Note: the PDK is modified. The flow below ran on ASAP7 with modified .lib files, in which the cells' delays, pin capacitances and power were randomly rescaled. The results are therefore not those of the original ASAP7. The other PDK files (.lef, .gds, wire RC) are unchanged.

File: src/rtl/turbo_pkg.sv
// Shared definitions for the rate-1/3 PCCC turbo encoder: FSM encoding and
// the (7,5)oct recursive systematic convolutional code description.
package turbo_pkg;

    typedef enum logic [2:0] {
        ST_IDLE  = 3'd0,
        ST_FILL  = 3'd1,
        ST_ENC   = 3'd2,
        ST_TERM1 = 3'd3,
        ST_TERM2 = 3'd4
    } state_t;

    // Generator taps, MSB = current input/feedback node, LSB = oldest state bit.
    localparam logic [2:0] FB = 3'b111;
    localparam logic [2:0] FF = 3'b101;

    typedef struct packed {
        logic s1;
        logic s0;
    } rsc_state_t;

    // Feedback contribution of the shift register (input tap FB[2] is implicit).
    function automatic logic rsc_feedback(input rsc_state_t s);
        return (FB[1] & s.s1) ^ (FB[0] & s.s0);
    endfunction

    function automatic logic rsc_parity(input logic a, input rsc_state_t s);
        return (FF[2] & a) ^ (FF[1] & s.s1) ^ (FF[0] & s.s0);
    endfunction

endpackage

File: src/rtl/rsc_encoder.sv
// One 4-state recursive systematic convolutional encoder. Parity is combinational
// from the current state; the state advances only when step is asserted.
module rsc_encoder
    import turbo_pkg::*;
(
    input  logic clk,
    input  logic rst,
    input  logic step,
    input  logic term,
    input  logic u,
    output logic parity,
    output logic sys_eff
);

    rsc_state_t st;
    logic       a;

    // NOTE: every combinational output gets a value on every path, so no latch is inferred.
    always_comb begin
        // Termination feeds back the register contents so the feedback node becomes 0.
        sys_eff = term ? rsc_feedback(st) : u;
        a       = sys_eff ^ rsc_feedback(st);
        parity  = rsc_parity(a, st);
    end

    // NOTE: sequential state uses non-blocking assignments so all flops update together.
    always_ff @(posedge clk or negedge rst) begin
        if (!rst) begin
            st <= '0;
        end else if (step) begin
            st <= '{s1: a, s0: st.s1};
        end
    end

endmodule

File: src/rtl/turbo_encoder.sv
// Rate-1/3 PCCC turbo encoder: buffers an N-bit frame, then streams
// systematic/RSC1/RSC2 triples followed by 2+2 trellis-termination triples.
module turbo_encoder
    import turbo_pkg::*;
#(
    parameter int N      = 40,
    parameter int PERM_P = 13,
    parameter int CW     = 6
) (
    input  logic clk,
    input  logic rst,
    input  logic in_valid,
    output logic in_ready,
    input  logic in_bit,
    output logic out_valid,
    input  logic out_ready,
    output logic out_sys,
    output logic out_par1,
    output logic out_par2,
    output logic out_tail,
    output logic out_last
);

    localparam int AW = (N > 1) ? $clog2(N) : 1;

    localparam logic [CW-1:0] CNT_ONE   = CW'(1);
    localparam logic [CW-1:0] N_LAST    = CW'(N - 1);
    localparam logic [CW-1:0] N_CNT     = CW'(N);
    localparam logic [CW-1:0] TAIL_LAST = CW'(2);

    state_t        state;
    state_t        next_state;
    logic [CW-1:0] cnt;
    logic [AW-1:0] ia;
    logic [N-1:0]  bit_buf;

    logic          accept_in;
    logic          accept_out;
    logic          fill_done;
    logic          frame_done;
    logic          load;
    logic          load_last;
    logic          rsc1_step;
    logic          rsc1_term;
    logic          rsc2_step;
    logic          rsc2_term;

    logic [AW-1:0] rd_idx;
    logic [AW:0]   ia_sum;
    logic [AW-1:0] ia_next;
    logic          u1;
    logic          u2;
    logic          par1;
    logic          par2;
    logic          sys1;
    logic          sys2;

    assign in_ready   = (state == ST_FILL);
    assign accept_in  = in_valid && (state == ST_FILL);
    assign accept_out = out_valid && out_ready;
    assign fill_done  = accept_in && (cnt == N_LAST);
    // The last TERM2 triple leaves the pipe empty instead of loading a new one.
    assign frame_done = (state == ST_TERM2) && accept_out && (cnt == TAIL_LAST);

    // ---------------- FSM: state register ----------------
    always_ff @(posedge clk or negedge rst) begin
        if (!rst) begin
            state <= ST_IDLE;
        end else begin
            state <= next_state;
        end
    end

    // ---------------- FSM: next state ----------------
    // The state names the phase of the triple currently on the output register.
    always_comb begin
        next_state = state;
        unique case (state)
            ST_IDLE:  next_state = ST_FILL;
            ST_FILL:  if (fill_done) next_state = ST_ENC;
            ST_ENC:   if (accept_out && (cnt == N_CNT)) next_state = ST_TERM1;
            ST_TERM1: if (accept_out && (cnt == TAIL_LAST)) next_state = ST_TERM2;
            ST_TERM2: if (accept_out && (cnt == TAIL_LAST)) next_state = ST_IDLE;
            default:  next_state = ST_IDLE;
        endcase
    end

    // ---------------- FSM: outputs ----------------
    always_comb begin
        load      = fill_done || (accept_out && !frame_done);
        load_last = (state == ST_TERM2);
        rsc1_term = (next_state == ST_TERM1);
        rsc2_term = (next_state == ST_TERM2);
        rsc1_step = load && ((next_state == ST_ENC) || (next_state == ST_TERM1));
        rsc2_step = load && ((next_state == ST_ENC) || (next_state == ST_TERM2));
    end

    // ---------------- Bit buffer and interleaver address ----------------
    always_comb begin
        rd_idx  = (state == ST_FILL) ? '0 : cnt[AW-1:0];
        u1      = bit_buf[rd_idx];
        u2      = bit_buf[ia];
        ia_sum  = {1'b0, ia} + (AW+1)'(PERM_P);
        ia_next = (ia_sum >= (AW+1)'(N)) ? AW'(ia_sum - (AW+1)'(N)) : ia_sum[AW-1:0];
    end

    // NOTE: the frame buffer has no reset; FILL rewrites every entry before any is read.
    always_ff @(posedge clk) begin
        if (accept_in) begin
            bit_buf[cnt[AW-1:0]] <= in_bit;
        end
    end

    always_ff @(posedge clk or negedge rst) begin
        if (!rst) begin
            cnt <= '0;
            ia  <= '0;
        end else begin
            if (next_state != state) begin
                cnt <= (next_state inside {ST_ENC, ST_TERM1, ST_TERM2}) ? CNT_ONE : '0;
            end else if (accept_in || accept_out) begin
                cnt <= cnt + CNT_ONE;
            end

            if (state == ST_IDLE) begin
                ia <= '0;
            end else if (load && (next_state == ST_ENC)) begin
                ia <= ia_next;
            end
        end
    end

    // ---------------- Constituent encoders ----------------
    rsc_encoder u_rsc1 (
        .clk     (clk),
        .rst     (rst),
        .step    (rsc1_step),
        .term    (rsc1_term),
        .u       (u1),
        .parity  (par1),
        .sys_eff (sys1)
    );

    rsc_encoder u_rsc2 (
        .clk     (clk),
        .rst     (rst),
        .step    (rsc2_step),
        .term    (rsc2_term),
        .u       (u2),
        .parity  (par2),
        .sys_eff (sys2)
    );

    // ---------------- Output register ----------------
    always_ff @(posedge clk or negedge rst) begin
        if (!rst) begin
            out_valid <= 1'b0;
            out_sys   <= 1'b0;
            out_par1  <= 1'b0;
            out_par2  <= 1'b0;
            out_tail  <= 1'b0;
            out_last  <= 1'b0;
        end else if (frame_done) begin
            out_valid <= 1'b0;
            out_sys   <= 1'b0;
            out_par1  <= 1'b0;
            out_par2  <= 1'b0;
            out_tail  <= 1'b0;
            out_last  <= 1'b0;
        end else if (load) begin
            out_valid <= 1'b1;
            out_sys   <= (next_state == ST_TERM2) ? sys2 : sys1;
            out_par1  <= (next_state == ST_TERM2) ? 1'b0 : par1;
            out_par2  <= (next_state == ST_TERM1) ? 1'b0 : par2;
            out_tail  <= (next_state != ST_ENC);
            out_last  <= load_last;
        end
    end

endmodule
File: config.mk
export PLATFORM = asap7
export DESIGN_NAME = turbo_encoder
export DESIGN_NICKNAME = d
export VERILOG_FILES = /design/src/rtl/turbo_pkg.sv /design/src/rtl/rsc_encoder.sv /design/src/rtl/turbo_encoder.sv
export SDC_FILE = /design/constraint.sdc
export NUM_CORES = 1
export LEC_CHECK = 0
export ABC_AREA = 1
export BUFFER_PORTS_ARGS = -buffer_cell BUFx2_ASAP7_75t_R
export CORE_AREA = 2 2 12.6 12.8
export CORNER = TC
export CTS_CLUSTER_DIAMETER = 20
export CTS_CLUSTER_SIZE = 24
export DETAILED_ROUTE_END_ITERATION = 10
export DIE_AREA = 0 0 14.6 14.8
export PLACE_DENSITY_LB_ADDON = 0.3
export SLEW_MARGIN = 20
export SYNTH_ARGS = -nofsm -noshare
export SYNTH_HDL_FRONTEND = slang
export SYNTH_SLANG_ARGS = --single-unit
export TC_NLDM_LIB_FILES = /design/modified/asap7sc7p5t_AO_RVT_TT_nldm_211120.lib /design/modified/asap7sc7p5t_INVBUF_RVT_TT_nldm_220122.lib /design/modified/asap7sc7p5t_OA_RVT_TT_nldm_211120.lib /design/modified/asap7sc7p5t_SIMPLE_RVT_TT_nldm_211120.lib /design/modified/asap7sc7p5t_SEQ_RVT_TT_nldm_220123.lib
File: constraint.sdc
# times in ps, capacitances in fF
create_clock -name clk -period 340 [get_ports clk]
set_input_delay 51 -clock clk [delete_from_list [all_inputs] [get_ports clk]]
set_output_delay 51 -clock clk [all_outputs]
set_load 5 [all_outputs]
File: asap7_excerpts/config.mk
# Excerpt of asap7/config.mk
# The design's config.mk overrides what is set with ?=.
export DONT_USE_CELLS          = *x1p*_ASAP7* *xp*_ASAP7*
export DONT_USE_CELLS          += SDF* ICG*
export IO_PLACER_H             ?= M4
export IO_PLACER_V             ?= M5
export MIN_ROUTING_LAYER       ?= M2
export MIN_CLK_ROUTING_LAYER   ?= M4
export MAX_ROUTING_LAYER       ?= M7
File: asap7_excerpts/tech.lef
# Excerpt of asap7/lef/asap7_tech_1x_201209.lef
LAYER M2
  TYPE ROUTING ;
  DIRECTION HORIZONTAL ;
  WIDTH 0.018 ;
  PITCH 0.045 0.036 ;
END M2
LAYER M3
  TYPE ROUTING ;
  DIRECTION VERTICAL ;
  PITCH 0.036 ;
  WIDTH 0.018 ;
END M3
LAYER M4
  TYPE ROUTING ;
  DIRECTION HORIZONTAL ;
  PITCH 0.048 ;
  WIDTH 0.024 ;
END M4
LAYER M5
  TYPE ROUTING ;
  DIRECTION VERTICAL ;
  PITCH 0.048 ;
  WIDTH 0.024 ;
END M5
LAYER M6
  TYPE ROUTING ;
  DIRECTION HORIZONTAL ;
  PITCH 0.064 ;
  WIDTH 0.032 ;
END M6
LAYER M7
  TYPE ROUTING ;
  DIRECTION VERTICAL ;
  PITCH 0.064 ;
  WIDTH 0.032 ;
  TYPE ROUTING ;
  DIRECTION VERTICAL ;
END M7
# Excerpt of asap7/lef/asap7sc7p5t_28_R_1x_220121a.lef
SITE asap7sc7p5t
  CLASS CORE ;
  SIZE 0.054 BY 0.270 ;
END asap7sc7p5t
File: asap7_excerpts/setRC.tcl
# Excerpt of asap7/setRC.tcl
# Resistance in kohm and capacitance in fF, per um of wire. Final timing uses extracted values instead.
set_layer_rc -layer M2 -resistance 4.62311E-02 -capacitance 1.84542E-01
set_layer_rc -layer M3 -resistance 3.63251E-02 -capacitance 1.53955E-01
set_layer_rc -layer M4 -resistance 2.03083E-02 -capacitance 1.89434E-01
set_layer_rc -layer M5 -resistance 1.93005E-02 -capacitance 1.71593E-01
set_layer_rc -layer M6 -resistance 1.18619E-02 -capacitance 1.76146E-01
set_layer_rc -layer M7 -resistance 1.25311E-02 -capacitance 1.47030E-01
set_wire_rc -signal -resistance 3.23151E-02 -capacitance 1.73323E-01
set_wire_rc -clock -resistance 5.13971E-02 -capacitance 1.44549E-01
File: asap7_excerpts/modified/cells.lib
/* modified .lib (not the original values) */
/* An excerpt, not the whole library; the values are the modified ones that the flow read. It holds,
   for a selection of cell families, the type with the most total area after synthesis (run 1). It
   also covers part of the worst setup path after layout (run 1). Delay tables are given for some
   arcs of that path, cut to the rows and columns near its slews and loads. Where several tables fit
   an arc's edges, the slowest sets its delay; tables that set no delay on this path are left out.
   Further tables are examples, with their first few index points only. Units and nominal
   conditions, the same in each file, are given once. Everything else is left out. */
/* /design/modified/asap7sc7p5t_AO_RVT_TT_nldm_211120.lib (modified) */
library (asap7sc7p5t_AO_RVT_TT_nldm_211120) {
  delay_model : table_lookup;
  capacitive_load_unit (1,ff);
  leakage_power_unit : "1pW";
  time_unit : "1ps";
  voltage_unit : "1V";
  nom_voltage : 0.7;
  lu_table_template (delay_template_7x7_x1) {
    variable_1 : input_net_transition;
    variable_2 : total_output_net_capacitance;
  }
  power_lut_template (power_template_7x7_x1) {
    variable_1 : input_transition_time;
    variable_2 : total_output_net_capacitance;
  }
  cell (AO21x1_ASAP7_75t_R) {
    area : 0.08748;
    leakage_power () {
      value : 231.746;
    }
    pin (Y) {
      direction : output;
      function : "(A1 * A2) + (B)";
      internal_power () {
        related_pin : "B";
        when : "(!A1 * !A2)";
        rise_power (power_template_7x7_x1) {
          index_1 ("5, 10");
          index_2 ("0.72, 1.44, 2.88");
          values ( \
            "0.128361, 0.13351, 0.137725", \
            "0.123078, 0.127936, 0.132306" \
          );
        }
      }
    }
    pin (A1) {
      direction : input;
      capacitance : 0.572706;
      rise_capacitance : 0.572706;
      fall_capacitance : 0.563903;
    }
    pin (A2) {
      direction : input;
      capacitance : 0.587121;
      rise_capacitance : 0.587121;
      fall_capacitance : 0.586698;
    }
    pin (B) {
      direction : input;
      capacitance : 0.587859;
      rise_capacitance : 0.581445;
      fall_capacitance : 0.587859;
    }
  }
  cell (AO21x2_ASAP7_75t_R) {
    area : 0.10206;
    pin (Y) {
      direction : output;
      function : "(A1 * A2) + (B)";
      timing () {
        related_pin : "A1";
        timing_sense : positive_unate;
        timing_type : combinational;
        cell_fall (delay_template_7x7_x1) {
          index_1 ("10, 20, 40");
          index_2 ("1.44, 2.88, 5.76, 11.52");
          values ( \
            "19.5257, 22.1678, 26.5381, 34.2036", \
            "22.0267, 24.6659, 29.0391, 36.7097", \
            "26.7259, 29.3816, 33.7562, 41.4616" \
          );
        }
      }
    }
    pin (A1) {
      direction : input;
      capacitance : 0.573029;
      rise_capacitance : 0.573029;
      fall_capacitance : 0.565229;
    }
    pin (A2) {
      direction : input;
      capacitance : 0.588954;
      rise_capacitance : 0.588954;
      fall_capacitance : 0.58854;
    }
    pin (B) {
      direction : input;
      capacitance : 0.589619;
      rise_capacitance : 0.582162;
      fall_capacitance : 0.589619;
    }
  }
}
/* /design/modified/asap7sc7p5t_INVBUF_RVT_TT_nldm_220122.lib (modified) */
library (asap7sc7p5t_INVBUF_RVT_TT_nldm_211120) {
  lu_table_template (delay_template_7x7_x1) {
    variable_1 : input_net_transition;
    variable_2 : total_output_net_capacitance;
  }
  cell (BUFx2_ASAP7_75t_R) {
    area : 0.0729;
    leakage_power () {
      value : 190.996;
    }
    pin (Y) {
      direction : output;
      function : "A";
      timing () {
        related_pin : "A";
        timing_sense : positive_unate;
        timing_type : combinational;
        cell_rise (delay_template_7x7_x1) {
          index_1 ("5, 10");
          index_2 ("1.44, 2.88");
          values ( \
            "11.826, 14.1413", \
            "13.0674, 15.3341" \
          );
        }
      }
    }
    pin (A) {
      direction : input;
      capacitance : 0.560993;
      rise_capacitance : 0.560993;
      fall_capacitance : 0.560941;
    }
  }
  cell (INVx1_ASAP7_75t_R) {
    area : 0.04374;
    leakage_power () {
      value : 113.061;
    }
    pin (Y) {
      direction : output;
      function : "!A";
    }
    pin (A) {
      direction : input;
      capacitance : 0.570334;
      rise_capacitance : 0.570334;
      fall_capacitance : 0.570075;
    }
  }
  cell (INVx3_ASAP7_75t_R) {
    area : 0.0729;
    pin (Y) {
      direction : output;
      function : "!A";
      timing () {
        related_pin : "A";
        timing_sense : negative_unate;
        timing_type : combinational;
        cell_rise (delay_template_7x7_x1) {
          index_1 ("20, 40");
          index_2 ("2.88, 5.76, 11.52");
          values ( \
            "14.5052, 19.6545, 28.388", \
            "19.6449, 26.6851, 37.1464" \
          );
        }
      }
    }
    pin (A) {
      direction : input;
      capacitance : 1.62551;
      rise_capacitance : 1.62448;
      fall_capacitance : 1.62551;
    }
  }
}
/* /design/modified/asap7sc7p5t_OA_RVT_TT_nldm_211120.lib (modified) */
library (asap7sc7p5t_OA_RVT_TT_nldm_211120) {
  lu_table_template (delay_template_7x7_x1) {
    variable_1 : input_net_transition;
    variable_2 : total_output_net_capacitance;
  }
  power_lut_template (power_template_7x7_x1) {
    variable_1 : input_transition_time;
    variable_2 : total_output_net_capacitance;
  }
  cell (OA21x2_ASAP7_75t_R) {
    area : 0.10206;
    pin (Y) {
      direction : output;
      function : "(A1 * B) + (A2 * B)";
      timing () {
        related_pin : "A2";
        timing_sense : positive_unate;
        timing_type : combinational;
        cell_rise (delay_template_7x7_x1) {
          index_1 ("20, 40");
          index_2 ("2.88, 5.76");
          values ( \
            "20.4401, 24.9513", \
            "24.2934, 28.8381" \
          );
        }
      }
    }
    pin (A1) {
      direction : input;
      capacitance : 0.560231;
      rise_capacitance : 0.552616;
      fall_capacitance : 0.560231;
    }
    pin (A2) {
      direction : input;
      capacitance : 0.59074;
      rise_capacitance : 0.589763;
      fall_capacitance : 0.59074;
    }
    pin (B) {
      direction : input;
      capacitance : 0.578381;
      rise_capacitance : 0.578381;
      fall_capacitance : 0.570762;
    }
  }
  cell (OAI21x1_ASAP7_75t_R) {
    area : 0.11664;
    leakage_power () {
      value : 267.562;
    }
    pin (Y) {
      direction : output;
      function : "(!A1 * !A2) + (!B)";
      timing () {
        related_pin : "B";
        timing_sense : negative_unate;
        timing_type : combinational;
        when : "(!A1 * A2)";
        cell_fall (delay_template_7x7_x1) {
          index_1 ("10, 20, 40");
          index_2 ("0.72, 1.44, 2.88");
          values ( \
            "6.96894, 8.43657, 11.4323", \
            "8.81678, 10.6545, 13.7548", \
            "11.3447, 13.8049, 17.7944" \
          );
        }
      }
      internal_power () {
        related_pin : "B";
        when : "(!A1 * A2)";
        rise_power (power_template_7x7_x1) {
          index_1 ("5, 10, 20");
          index_2 ("0.72, 1.44");
          values ( \
            "0.380818, 0.384908", \
            "0.369725, 0.377133", \
            "0.364905, 0.36707" \
          );
        }
      }
    }
    pin (A1) {
      direction : input;
      capacitance : 1.12352;
      rise_capacitance : 1.12352;
      fall_capacitance : 1.10802;
    }
    pin (A2) {
      direction : input;
      capacitance : 0.962022;
      rise_capacitance : 0.962022;
      fall_capacitance : 0.961946;
    }
    pin (B) {
      direction : input;
      capacitance : 1.2632;
      rise_capacitance : 1.26104;
      fall_capacitance : 1.2632;
    }
  }
}
/* /design/modified/asap7sc7p5t_SIMPLE_RVT_TT_nldm_211120.lib (modified) */
library (asap7sc7p5t_SIMPLE_RVT_TT_nldm_211120) {
  lu_table_template (delay_template_7x7_x1) {
    variable_1 : input_net_transition;
    variable_2 : total_output_net_capacitance;
  }
  cell (AND3x1_ASAP7_75t_R) {
    area : 0.08748;
    leakage_power () {
      value : 182.376;
    }
    pin (Y) {
      direction : output;
      function : "(A * B * C)";
      timing () {
        related_pin : "A";
        timing_sense : positive_unate;
        timing_type : combinational;
        cell_rise (delay_template_7x7_x1) {
          index_1 ("40, 80, 160");
          index_2 ("5.76, 11.52");
          values ( \
            "33.482, 47.8782", \
            "37.8202, 52.4066", \
            "43.7801, 58.3577" \
          );
        }
      }
    }
    pin (A) {
      direction : input;
      capacitance : 0.495394;
      rise_capacitance : 0.494846;
      fall_capacitance : 0.495394;
    }
    pin (B) {
      direction : input;
      capacitance : 0.464533;
      rise_capacitance : 0.464533;
      fall_capacitance : 0.454525;
    }
    pin (C) {
      direction : input;
      capacitance : 0.463924;
      rise_capacitance : 0.463924;
      fall_capacitance : 0.452993;
    }
  }
  cell (NAND2x1_ASAP7_75t_R) {
    area : 0.08748;
    leakage_power () {
      value : 149.626;
    }
    pin (Y) {
      direction : output;
      function : "(!A) + (!B)";
      timing () {
        related_pin : "B";
        timing_sense : negative_unate;
        timing_type : combinational;
        cell_rise (delay_template_7x7_x1) {
          index_1 ("5, 10, 20");
          index_2 ("0.72, 1.44, 2.88");
          values ( \
            "9.17671, 12.516, 18.9051", \
            "11.0766, 14.3538, 20.7561", \
            "14.5062, 18.2901, 24.6901" \
          );
        }
      }
    }
    pin (A) {
      direction : input;
      capacitance : 0.81195;
      rise_capacitance : 0.81195;
      fall_capacitance : 0.782256;
    }
    pin (B) {
      direction : input;
      capacitance : 0.812071;
      rise_capacitance : 0.810851;
      fall_capacitance : 0.812071;
    }
  }
  cell (NOR2x1_ASAP7_75t_R) {
    area : 0.08748;
    leakage_power () {
      value : 110.785;
    }
    pin (Y) {
      direction : output;
      function : "(!A * !B)";
      timing () {
        related_pin : "A";
        timing_sense : negative_unate;
        timing_type : combinational;
        cell_rise (delay_template_7x7_x1) {
          index_1 ("5, 10");
          index_2 ("0.72, 1.44");
          values ( \
            "7.50189, 9.76969", \
            "8.71725, 11.003" \
          );
        }
      }
    }
    pin (A) {
      direction : input;
      capacitance : 1.08147;
      rise_capacitance : 1.04084;
      fall_capacitance : 1.08147;
    }
    pin (B) {
      direction : input;
      capacitance : 1.09855;
      rise_capacitance : 1.09855;
      fall_capacitance : 1.09589;
    }
  }
  cell (OR3x1_ASAP7_75t_R) {
    area : 0.08748;
    leakage_power () {
      value : 159.046;
    }
    pin (Y) {
      direction : output;
      function : "(A) + (B) + (C)";
      timing () {
        related_pin : "A";
        timing_sense : positive_unate;
        timing_type : combinational;
        cell_rise (delay_template_7x7_x1) {
          index_1 ("5, 10, 20");
          index_2 ("0.72, 1.44, 2.88");
          values ( \
            "8.91415, 10.9645, 14.8611", \
            "10.0369, 12.0834, 15.9861", \
            "11.9631, 14.0146, 17.9216" \
          );
        }
      }
    }
    pin (A) {
      direction : input;
      capacitance : 0.66249;
      rise_capacitance : 0.66249;
      fall_capacitance : 0.660141;
    }
    pin (B) {
      direction : input;
      capacitance : 0.619429;
      rise_capacitance : 0.606752;
      fall_capacitance : 0.619429;
    }
    pin (C) {
      direction : input;
      capacitance : 0.61975;
      rise_capacitance : 0.60589;
      fall_capacitance : 0.61975;
    }
  }
  cell (TIEHIx1_ASAP7_75t_R) {
    area : 0.04374;
    leakage_power () {
      value : 1.78874;
    }
    pin (H) {
      direction : output;
      function : "1";
    }
  }
  cell (XOR2x2_ASAP7_75t_R) {
    area : 0.16038;
    leakage_power () {
      value : 595.845;
    }
    pin (Y) {
      direction : output;
      function : "(A * !B) + (!A * B)";
      timing () {
        related_pin : "A";
        timing_sense : positive_unate;
        timing_type : combinational;
        when : "!B";
        cell_rise (delay_template_7x7_x1) {
          index_1 ("5, 10, 20");
          index_2 ("1.44, 2.88");
          values ( \
            "18.8138, 22.0046", \
            "19.7991, 22.9876", \
            "21.6259, 24.7996" \
          );
        }
      }
    }
    pin (A) {
      direction : input;
      capacitance : 0.84717;
      rise_capacitance : 0.772015;
      fall_capacitance : 0.84717;
    }
    pin (B) {
      direction : input;
      capacitance : 0.894269;
      rise_capacitance : 0.894269;
      fall_capacitance : 0.88719;
    }
  }
}
/* /design/modified/asap7sc7p5t_SEQ_RVT_TT_nldm_220123.lib (modified) */
library (asap7sc7p5t_SEQ_RVT_TT_nldm_220123) {
  lu_table_template (delay_template_7x7) {
    variable_1 : input_net_transition;
    variable_2 : total_output_net_capacitance;
  }
  power_lut_template (passive_power_template_7x1) {
    variable_1 : input_transition_time;
  }
  cell (DFFASRHQNx1_ASAP7_75t_R) {
    area : 0.37908;
    pin (QN) {
      direction : output;
      function : "IQN";
      timing () {
        related_pin : "CLK";
        timing_sense : non_unate;
        timing_type : rising_edge;
        cell_fall (delay_template_7x7) {
          index_1 ("20, 40, 80");
          index_2 ("2.88, 5.76, 11.52");
          values ( \
            "46.999, 55.7295, 69.7833", \
            "50.683, 59.4161, 73.4799", \
            "56.0266, 64.762, 78.8281" \
          );
        }
      }
    }
    pin (CLK) {
      direction : input;
      capacitance : 0.402722;
      rise_capacitance : 0.402722;
      fall_capacitance : 0.401154;
    }
    pin (D) {
      direction : input;
      capacitance : 0.488661;
      rise_capacitance : 0.488661;
      fall_capacitance : 0.486117;
    }
    pin (RESETN) {
      direction : input;
      capacitance : 0.643617;
      rise_capacitance : 0.643617;
      fall_capacitance : 0.641472;
    }
    pin (SETN) {
      direction : input;
      capacitance : 0.939122;
      rise_capacitance : 0.937199;
      fall_capacitance : 0.939122;
    }
    ff (IQN,IQNN) {
      clear : "!SETN";
      clocked_on : "CLK";
      next_state : "!D";
      preset : "!RESETN";
    }
  }
  cell (DFFHQNx1_ASAP7_75t_R) {
    area : 0.2916;
    leakage_power () {
      value : 498.529;
    }
    pin (QN) {
      direction : output;
      function : "IQN";
    }
    pin (CLK) {
      direction : input;
      capacitance : 0.41302;
      rise_capacitance : 0.412786;
      fall_capacitance : 0.41302;
      internal_power () {
        when : "(!D * !QN)";
        fall_power (passive_power_template_7x1) {
          index_1 ("5, 10, 20");
          values ( \
            "0.413163, 0.410692, 0.406444" \
          );
        }
      }
    }
    pin (D) {
      direction : input;
      capacitance : 0.486175;
      rise_capacitance : 0.486175;
      fall_capacitance : 0.483464;
    }
    ff (IQN,IQNN) {
      clocked_on : "CLK";
      next_state : "!D";
    }
  }
}
(results with the modified .lib)
== Use of the excerpt's cells after synthesis (run 1) ==
Cells by type
  DFFHQNx1: count 40, total area 11.664 µm²
  DFFASRHQNx1: count 25, total area 9.477 µm²
  OAI21x1: count 59, total area 6.882 µm²
  AO21x1: count 68, total area 5.949 µm²
  NOR2x1: count 67, total area 5.861 µm²
  AND3x1: count 66, total area 5.774 µm²
  NAND2x1: count 31, total area 2.712 µm²
  INVx1: count 61, total area 2.668 µm²
  BUFx2: count 23, total area 1.677 µm²
  OA21x2: count 11, total area 1.123 µm²
  OR3x1: count 10, total area 0.875 µm²
  XOR2x2: count 3, total area 0.481 µm²
  INVx3: count 3, total area 0.219 µm²
  AO21x2: count 1, total area 0.102 µm²
  TIEHIx1: count 1, total area 0.044 µm²
  other types (20): count 91, total area 10.162 µm²
  total: count 560, total area 65.668 µm²

== Slew, load and delay along the final worst setup path (run 1) ==
Extracted parasitics: loads include the wires, and delays are computed at the effective capacitance, not at the whole load.
Start of the path
  path kind: register -> register
  clock arrival at the launching flip-flop: 42.7 ps
Arcs
  DFFASRHQNx1: timing arc CLK to QN, transitions rise to fall, wire delay to the input 0.0 ps, input transition 21.0 ps, load capacitance 3.45 fF, arc delay 48.7 ps, output arrival 91.4 ps
  INVx3: timing arc A to Y, transitions fall to rise, wire delay to the input 0.4 ps, input transition 28.0 ps, load capacitance 7.97 fF, arc delay 25.7 ps, output arrival 117.5 ps
  AND3x1: timing arc C to Y, transitions rise to rise, wire delay to the input 0.8 ps, input transition 34.9 ps, load capacitance 13.43 fF, arc delay 49.7 ps, output arrival 168.0 ps
  AND3x1: timing arc A to Y, transitions rise to rise, wire delay to the input 0.4 ps, input transition 81.3 ps, load capacitance 5.77 fF, arc delay 37.7 ps, output arrival 206.0 ps
  OA21x2: timing arc A2 to Y, transitions rise to rise, wire delay to the input 0.3 ps, input transition 36.9 ps, load capacitance 3.61 fF, arc delay 24.8 ps, output arrival 231.1 ps
  AND2x4: timing arc B to Y, transitions rise to rise, wire delay to the input 0.2 ps, input transition 15.7 ps, load capacitance 5.25 fF, arc delay 15.3 ps, output arrival 246.6 ps
  NAND2x2: timing arc B to Y, transitions rise to fall, wire delay to the input 1.0 ps, input transition 11.9 ps, load capacitance 1.17 fF, arc delay 9.0 ps, output arrival 256.6 ps
  AO21x2: timing arc A1 to Y, transitions fall to fall, wire delay to the input 0.1 ps, input transition 11.2 ps, load capacitance 4.69 fF, arc delay 24.7 ps, output arrival 281.5 ps
  NAND2x1: timing arc B to Y, transitions fall to rise, wire delay to the input 0.9 ps, input transition 18.4 ps, load capacitance 1.46 fF, arc delay 17.7 ps, output arrival 300.1 ps
  OAI21x1: timing arc B to Y, transitions rise to fall, wire delay to the input 0.2 ps, input transition 23.0 ps, load capacitance 0.70 fF, arc delay 9.1 ps, output arrival 309.4 ps
End of the path
  arrival time: 309.5 ps
  required time: 376.2 ps
  setup slack: 66.8 ps

(results with the modified .lib)
==> run_results.csv, run 1 <==
group,metric,value,unit
placed_design,detailed_placement_hpwl,959,um
layout,drive_gt1_share,17.7,%
detailed_routing,dr.first_iter.drc_count,185,
placed_design,placedCellCount,645,
layout,post-route-cell-area,68.7,um^2
global_routing,pin_count_of_the_biggest_net_entering_global_routing,41,
detailed_routing,detailed_route_vias_per_instance,7.33,
setup_path,worstPathMaxFanout,21,
sta,maxSlewViolCount,0,
sta,timing.final.setup_violations,0,
clock_network,clock_path_buffers,2,
global_routing,global_route_wire_length_before_repair,2120,um
logic_synthesis,synth-seq-area-share,32.2,%
sta,finalWorstSetupSlack,66.8,ps
detailed_routing,detail_route.wirelength,1320,um
die,top_level_ports,12,
layout,nFillCells,610,
global_routing,grt_util_all_layers,7.64,%
power_and_ir_drop,power.share.sequential,30.7,%
setup_path,worstRegToRegCells,9,
setup_path,end_kind,"flip-flop",
placed_design,cell_area_reported_after_detailed_placement,67.3,um^2
layout,register_area,21.1,um^2
logic_synthesis,synth_top_area_share,17.8,%
logic_synthesis,post_synth.cell_area_avg,0.117,um^2
die,floorplan.initialDensity,59.2,%
logic_synthesis,synth_unique_cells,35,
setup_path,timing.critical_path.slowest_cell_delay,50,ps
global_routing,vias_in_the_first_global_route,4284,
placed_design,place_worst_setup_slack,75.0,ps
setup_path,timing.critical_path.cells,"INVx3, AND3x1, AND3x1, OA21x2, AND2x4, NAND2x2, AO21x2, NAND2x1, OAI21x1",
placed_design,port_buffers,11,
logic_synthesis,yosysWarningCount,1,
setup_path,critical_path_launch_point_type,"flip-flop",
setup_path,worst-r2r-setup-slack,67,ps
global_routing,globalRoute.totalOverflow,0,
layout,nNetsFinal,583,
sta,max_slew_margin,58.3,%
layout,area.growth.synth_to_final,4.64,%
clock_network,cts-resized-gates,0,
logic_synthesis,ys_dominant_reg_cell,"DFFHQNx1_ASAP7_75t_R",
sta,hold_violations,0,
logic_synthesis,synthesis.area,65.7,um^2
setup_path,path_common_cell,"AND3x1_ASAP7_75t_R",
power_and_ir_drop,netSwitchingPower,0.000538,W
power_and_ir_drop,power_frac_comb,56.2,%
detailed_routing,num_vias,4847,
sta,setup_repair_after_global_routing_missed_its_margin,"false",
power_and_ir_drop,leakagePower,108,nW
detailed_routing,post_drt_wl_per_cell,2.00,um
layout,final_cells,661,
clock_network,cts_num_sinks,65,
sta,fin_setup_tns,0,ps
detailed_routing,post-route-drc-count,0,
detailed_routing,drt_pass1_iterations,3,
setup_path,cpMaxStageDelayCell,"AND3x1_ASAP7_75t_R",
layout,final_cell_mix,"AO21x1_ASAP7_75t_R (68), NOR2x1_ASAP7_75t_R (67), AND3x1_ASAP7_75t_R (66)",
sta,clock-skew-final,5.52,ps
clock_network,clock_latency_on_the_worst_skew_pair,44,ps
clock_network,cts.htree.levels,3,
hold_path,worst_hold_path_type,"in2async",
logic_synthesis,synth.top_cells.by_area,"DFFHQNx1_ASAP7_75t_R (18%), DFFASRHQNx1_ASAP7_75t_R (14%), OAI21x1_ASAP7_75t_R (10%), AO21x1_ASAP7_75t_R (9.1%), NOR2x1_ASAP7_75t_R (8.9%)",
power_and_ir_drop,netSwitchingFraction,46.6,%
die,std_cell_rows,39,
sta,period_minus_slack,273,ps
clock_network,clkTransAtPathRegs,21,ps
sta,max_clock_freq,3660,MHz
power_and_ir_drop,worst_case_vdd_ir_drop,6.64,mV
layout,multiInputGateArea,38.4,um^2
logic_synthesis,synth_seq_cells,65,
job,max-cap-violations,0,
die,fp.dieW,14.6,um
power_and_ir_drop,total_power_per_unit_cell_area,16800,nW/um^2
clock_network,cts_post_setup_buffers_inserted,0,
detailed_routing,antenna_violating_nets_post_route,0,
setup_path,worst_ep_required_time,376,ps
die,die_y,14.8,um
setup_path,worstSetupPathType,"reg2reg",
clock_network,clk_root_buffer_cell,"BUFx2_ASAP7_75t_R",
logic_synthesis,proportion_of_register_bits_with_asynchronous_set_or_reset_after_synthesis,38.5,%
run_status,run_status,"finished clean",
sta,period_share,80.4,%
setup_path,critical_path.n_buffers_inverters,1,
setup_path,critical_path.reg2reg.startpoint,"state[0]",
sta,worst_slew_pin_slew,133,ps
clock_network,cts_made_buffers,9,
setup_path,worst_r2r_dst,"u_rsc2.st[0]",
layout,antennaDiodeCount,0,
clock_network,cts-hold-fix-buffers,0,
setup_path,path_delay_family,"simple AND/OR/NAND/NOR gates",
die,full_die_area,216,um^2
power_and_ir_drop,power.internal,0.000617,W
power_and_ir_drop,share_clk_of_total_power,13.2,%
logic_synthesis,largest_area_contributor_in_the_netlist,"DFFHQNx1_ASAP7_75t_R",
setup_path,critPathArrivalTime,309,ps
logic_synthesis,post_synth_inst_count,560,
layout,mostFrequentLayoutCell,"AO21x1_ASAP7_75t_R",
die,core_region_area,111,um^2
clock_network,cts_tree,"done",
placed_design,gp_congestion,0.634,
power_and_ir_drop,power.total,0.00115,W
==> state kept, by name, summed over array words and instances, names as in the netlist, 2 cells and up <==
| signal | cells |
|---|---|
| bit_buf | 40 |
| cnt | 6 |
| ia | 6 |
| state | 3 |
| u_rsc1.st | 2 |
| u_rsc2.st | 2 |
==> cell usage after synthesis, types with 4 or more instances <==
cell type,n
OR3x1_ASAP7_75t_R,10
OAI21x1_ASAP7_75t_R,59
AND2x2_ASAP7_75t_R,34
NOR2x1_ASAP7_75t_R,67
DFFHQNx1_ASAP7_75t_R,40
INVx1_ASAP7_75t_R,61
DFFASRHQNx1_ASAP7_75t_R,25
BUFx2_ASAP7_75t_R,23
NAND2x1_ASAP7_75t_R,31
BUFx3_ASAP7_75t_R,6
INVx2_ASAP7_75t_R,4
AOI21x1_ASAP7_75t_R,19
OA21x2_ASAP7_75t_R,11
AND3x1_ASAP7_75t_R,66
AO21x1_ASAP7_75t_R,68
==> cell type report <==
class,count,area share [%]
Clock buffer,15,1.91
Inverter,69,4.69
Timing Repair Buffer,16,1.80
Tie cell,25,1.59
Sequential cell,65,30.8
Tap cell,78,3.31
Multi-Input combinational cell,392,55.8
Clock inverter,1,0.106
==> logic make-up (layout without fill, tap and decap cells) <==
group	after synthesis	count (layout)	share of synthesized area [%]
AOI/OAI and AO/OA	166	166	26.8
xor gates and xnor gates	5	5	1.22
buffers and inverters	102	101	9.33
DFF	65	65	32.2
other	1	25	0.0666
and+or+nand+nor	221	221	30.4
==> worst max path at each step <==
stage                               to  startpoint  slack [ps]  cells past startpoint
final                     u_rsc2.st[0]    state[0]          67                      9
after floorplan               out_par1    state[0]         112                     12
after global routing      u_rsc2.st[0]    state[0]          58                      9
after detailed placement  u_rsc2.st[0]    state[0]          75                      9
after global placement           ia[4]    state[0]          82                      8
after CTS                 u_rsc2.st[0]    state[0]          70                      9
==> worst reg2reg max path: stages, from the launching register on <==
cell,delay (ps)
DFFASRHQNx1_ASAP7_75t_R,49
INVx3_ASAP7_75t_R,26
AND3x1_ASAP7_75t_R,51
AND3x1_ASAP7_75t_R,38
OA21x2_ASAP7_75t_R,25
AND2x4_ASAP7_75t_R,15
NAND2x2_ASAP7_75t_R,10
AO21x2_ASAP7_75t_R,25
NAND2x1_ASAP7_75t_R,19
OAI21x1_ASAP7_75t_R,9
==> per-layer routing <==
metal  global-route usage [%]  share of wire [%]  wire length [um]
M3                       15.4                 50               658
M6                          0                  0                 0
M4                       1.44                 11               146
M7                          0                  0                 0
M5                       2.33                2.3                30
M2                       17.9                 37               488
==> power by group through the flow <==
| stage | combinational [W] | sequential [W] | clock (W) |
|---|---|---|---|
| CTS | 0.000647 | 0.000353 | 0.000152 |
| global route | 0.000679 | 0.000359 | 0.000160 |
| global placement | 0.000639 | 0.000357 | 0 |
| finish | 0.000649 | 0.000354 | 0.000152 |
| detailed placement | 0.000645 | 0.000358 | 0 |
| floorplan | 0.000617 | 0.000333 | 0 |
==> metrics by stage <==
| stage | hold slack [ps] | utilization (%) |
|---|---|---|
| final | 17.8 | 62.0 |
| after global placement | 39.8 | 60.7 |
| after floorplan | 37.2 | - |
| after global routing | 15.8 | 62.0 |
| after detailed placement | 40.7 | 60.7 |
| after CTS | 17.4 | 62.0 |
(Power assumes the default switching activity.)
==> run 2: changes to the inputs <==
==> constraint.sdc (replaced) <==
# times in ps, capacitances in fF
create_clock -name clk -period 280 [get_ports clk]
set_input_delay 42 -clock clk [delete_from_list [all_inputs] [get_ports clk]]
set_output_delay 42 -clock clk [all_outputs]
set_load 5 [all_outputs]
(results with the modified .lib)
==> run_results.csv, run 2 (same netlist as run 1, synthesis figures left out) <==
group,metric,value,unit
detailed_routing,antenna_violating_nets_post_route,0,
clock_network,cts_tree,"done",
global_routing,pin_count_of_the_biggest_net_entering_global_routing,41,
global_routing,grt_util_all_layers,7.86,%
setup_path,path_common_cell,"AND3x1_ASAP7_75t_R",
setup_path,timing.critical_path.cells,"INVx2, AND2x2, AND3x1, OR3x1, AND2x4, AND3x4, AO21x1, AND3x1",
sta,max_slew_margin,70.4,%
sta,max_clock_freq,4000,MHz
placed_design,detailed_placement_hpwl,987,um
clock_network,cts_made_buffers,9,
die,fp.dieW,14.6,um
detailed_routing,post_drt_wl_per_cell,2.00,um
sta,hold_violations,0,
setup_path,worstSetupPathType,"reg2reg",
power_and_ir_drop,total_power_per_unit_cell_area,20600,nW/um^2
layout,number_of_flip_flops_in_the_largest_register,40,
clock_network,clkTransAtPathRegs,21,ps
hold_path,worst_hold_path_type,"in2async",
setup_path,critPathArrivalTime,280,ps
sta,worst_slew_pin_slew,94.8,ps
clock_network,cts.htree.levels,3,
die,core_region_area,111,um^2
sta,fin_setup_tns,0,ps
clock_network,clock_latency_on_the_worst_skew_pair,44,ps
detailed_routing,num_vias,4838,
power_and_ir_drop,leakagePower,109,nW
power_and_ir_drop,worst_case_vdd_ir_drop,7.76,mV
detailed_routing,dr.first_iter.drc_count,171,
global_routing,vias_in_the_first_global_route,4321,
setup_path,path_delay_family,"simple AND/OR/NAND/NOR gates",
sta,finalWorstSetupSlack,29.9,ps
die,full_die_area,216,um^2
setup_path,worst_ep_required_time,310,ps
die,die_y,14.8,um
setup_path,cpMaxStageDelayCell,"DFFASRHQNx1_ASAP7_75t_R",
setup_path,end_kind,"flip-flop",
run_status,run_status,"finished clean",
job,max-cap-violations,0,
detailed_routing,drt_pass1_iterations,2,
clock_network,cts_post_setup_buffers_inserted,0,
clock_network,cts-resized-gates,0,
setup_path,critical_path_launch_point_type,"flip-flop",
setup_path,critical_path.n_buffers_inverters,1,
die,std_cell_rows,39,
die,floorplan.initialDensity,59.2,%
sta,setup_repair_after_global_routing_missed_its_margin,"false",
layout,drive_gt1_share,18.5,%
sta,final.hold.worst_slack,5.86,ps
detailed_routing,wirelength_m2,504,um
setup_path,worstPathMaxFanout,11,
sta,maxSlewViolCount,0,
clock_network,clock_path_buffers,2,
clock_network,cts-hold-fix-buffers,0,
layout,final_cell_mix,"AO21x1_ASAP7_75t_R (68), NOR2x1_ASAP7_75t_R (67), AND3x1_ASAP7_75t_R (66)",
sta,clock-skew-final,4.43,ps
sta,period_share,89.3,%
detailed_routing,post-route-drc-count,0,
global_routing,global_route_wire_length_before_repair,2160,um
detailed_routing,route.m3.wl,665,um
placed_design,port_buffers,11,
layout,mostFrequentLayoutCell,"AO21x1_ASAP7_75t_R",
clock_network,cts_num_sinks,65,
clock_network,clk_root_buffer_cell,"BUFx2_ASAP7_75t_R",
die,top_level_ports,12,
layout,area.growth.synth_to_final,5.66,%
setup_path,timing.critical_path.slowest_cell_delay,55,ps
placed_design,gp_congestion,0.589,
sta,period_minus_slack,250,ps
detailed_routing,detailed_route_vias_per_instance,7.25,
sta,timing.final.setup_violations,0,
layout,nNetsFinal,589,
detailed_routing,detail_route.wirelength,1340,um
global_routing,globalRoute.totalOverflow,0,
detailed_routing,wl_m4,138,um
placed_design,place_worst_setup_slack,35.3,ps
layout,antennaDiodeCount,0,
==> run 2: layout make-up <==
| cell class | instances | area, um^2 |
|---|---|---|
| Fill cell | 612 | 41.5 |
| Multi-Input combinational cell | 392 | 38.4 |
| Sequential cell | 65 | 21.1 |
| Tie cell | 25 | 1.09 |
| Clock buffer | 16 | 1.47 |
| Timing Repair Buffer | 22 | 1.82 |
| Tap cell | 78 | 2.27 |
| Inverter | 69 | 3.22 |
==> run 2: stage by stage <==
stage          cell area (um^2)  power, W  instances  util (%)
2_1_floorplan              66.7   0.00115        584         -
3_3_place_gp               67.9   0.00123        651      61.2
6_report                   69.4   0.00143        667      62.6
5_1_grt                    69.4   0.00148        667      62.6
4_1_cts                    69.4   0.00143        667      62.6
3_5_place_dp               67.9   0.00124        651      61.2
==> run 2: layer usage <==
| layer | track usage, % | part of all wire (%) |
|---|---|---|
| M2 | 18.4 | 38 |
| M3 | 15.7 | 50 |
| M4 | 1.63 | 10 |
| M5 | 2.31 | 2.1 |
| M6 | 0 | 0 |
| M7 | 0 | 0 |
==> run 2: worst reg2reg max path, stage by stage, from the launching register on <==
cell and delay [ps]:
DFFASRHQNx1_ASAP7_75t_R 55, INVx2_ASAP7_75t_R 29, AND2x2_ASAP7_75t_R 26, AND3x1_ASAP7_75t_R 32, OR3x1_ASAP7_75t_R 27, AND2x4_ASAP7_75t_R 19, AND3x4_ASAP7_75t_R 20, AO21x1_ASAP7_75t_R 15
AND3x1_ASAP7_75t_R 14
==> run 2: where the power goes <==
group	switching, W	total [W]	internal, W
combinational	0.000469	0.000823	0.000354
sequential	0.000103	0.000417	0.000313
clock	0.0000882	0.000190	0.000102
==> run 2: worst paths after layout <==
kind                       cells after the start          from  slack (ps)      endpoint
max in group asynchronous                      1           rst         251         ia[4]
hold / removal                                 1           rst           6      out_par2
min in group clk                               4     out_ready          30      out_par1
hold reg to reg                                1  u_rsc2.st[1]          41  u_rsc2.st[0]
setup reg to reg                               8        cnt[2]          30         ia[4]
setup / recovery                               8        cnt[2]          30         ia[4]
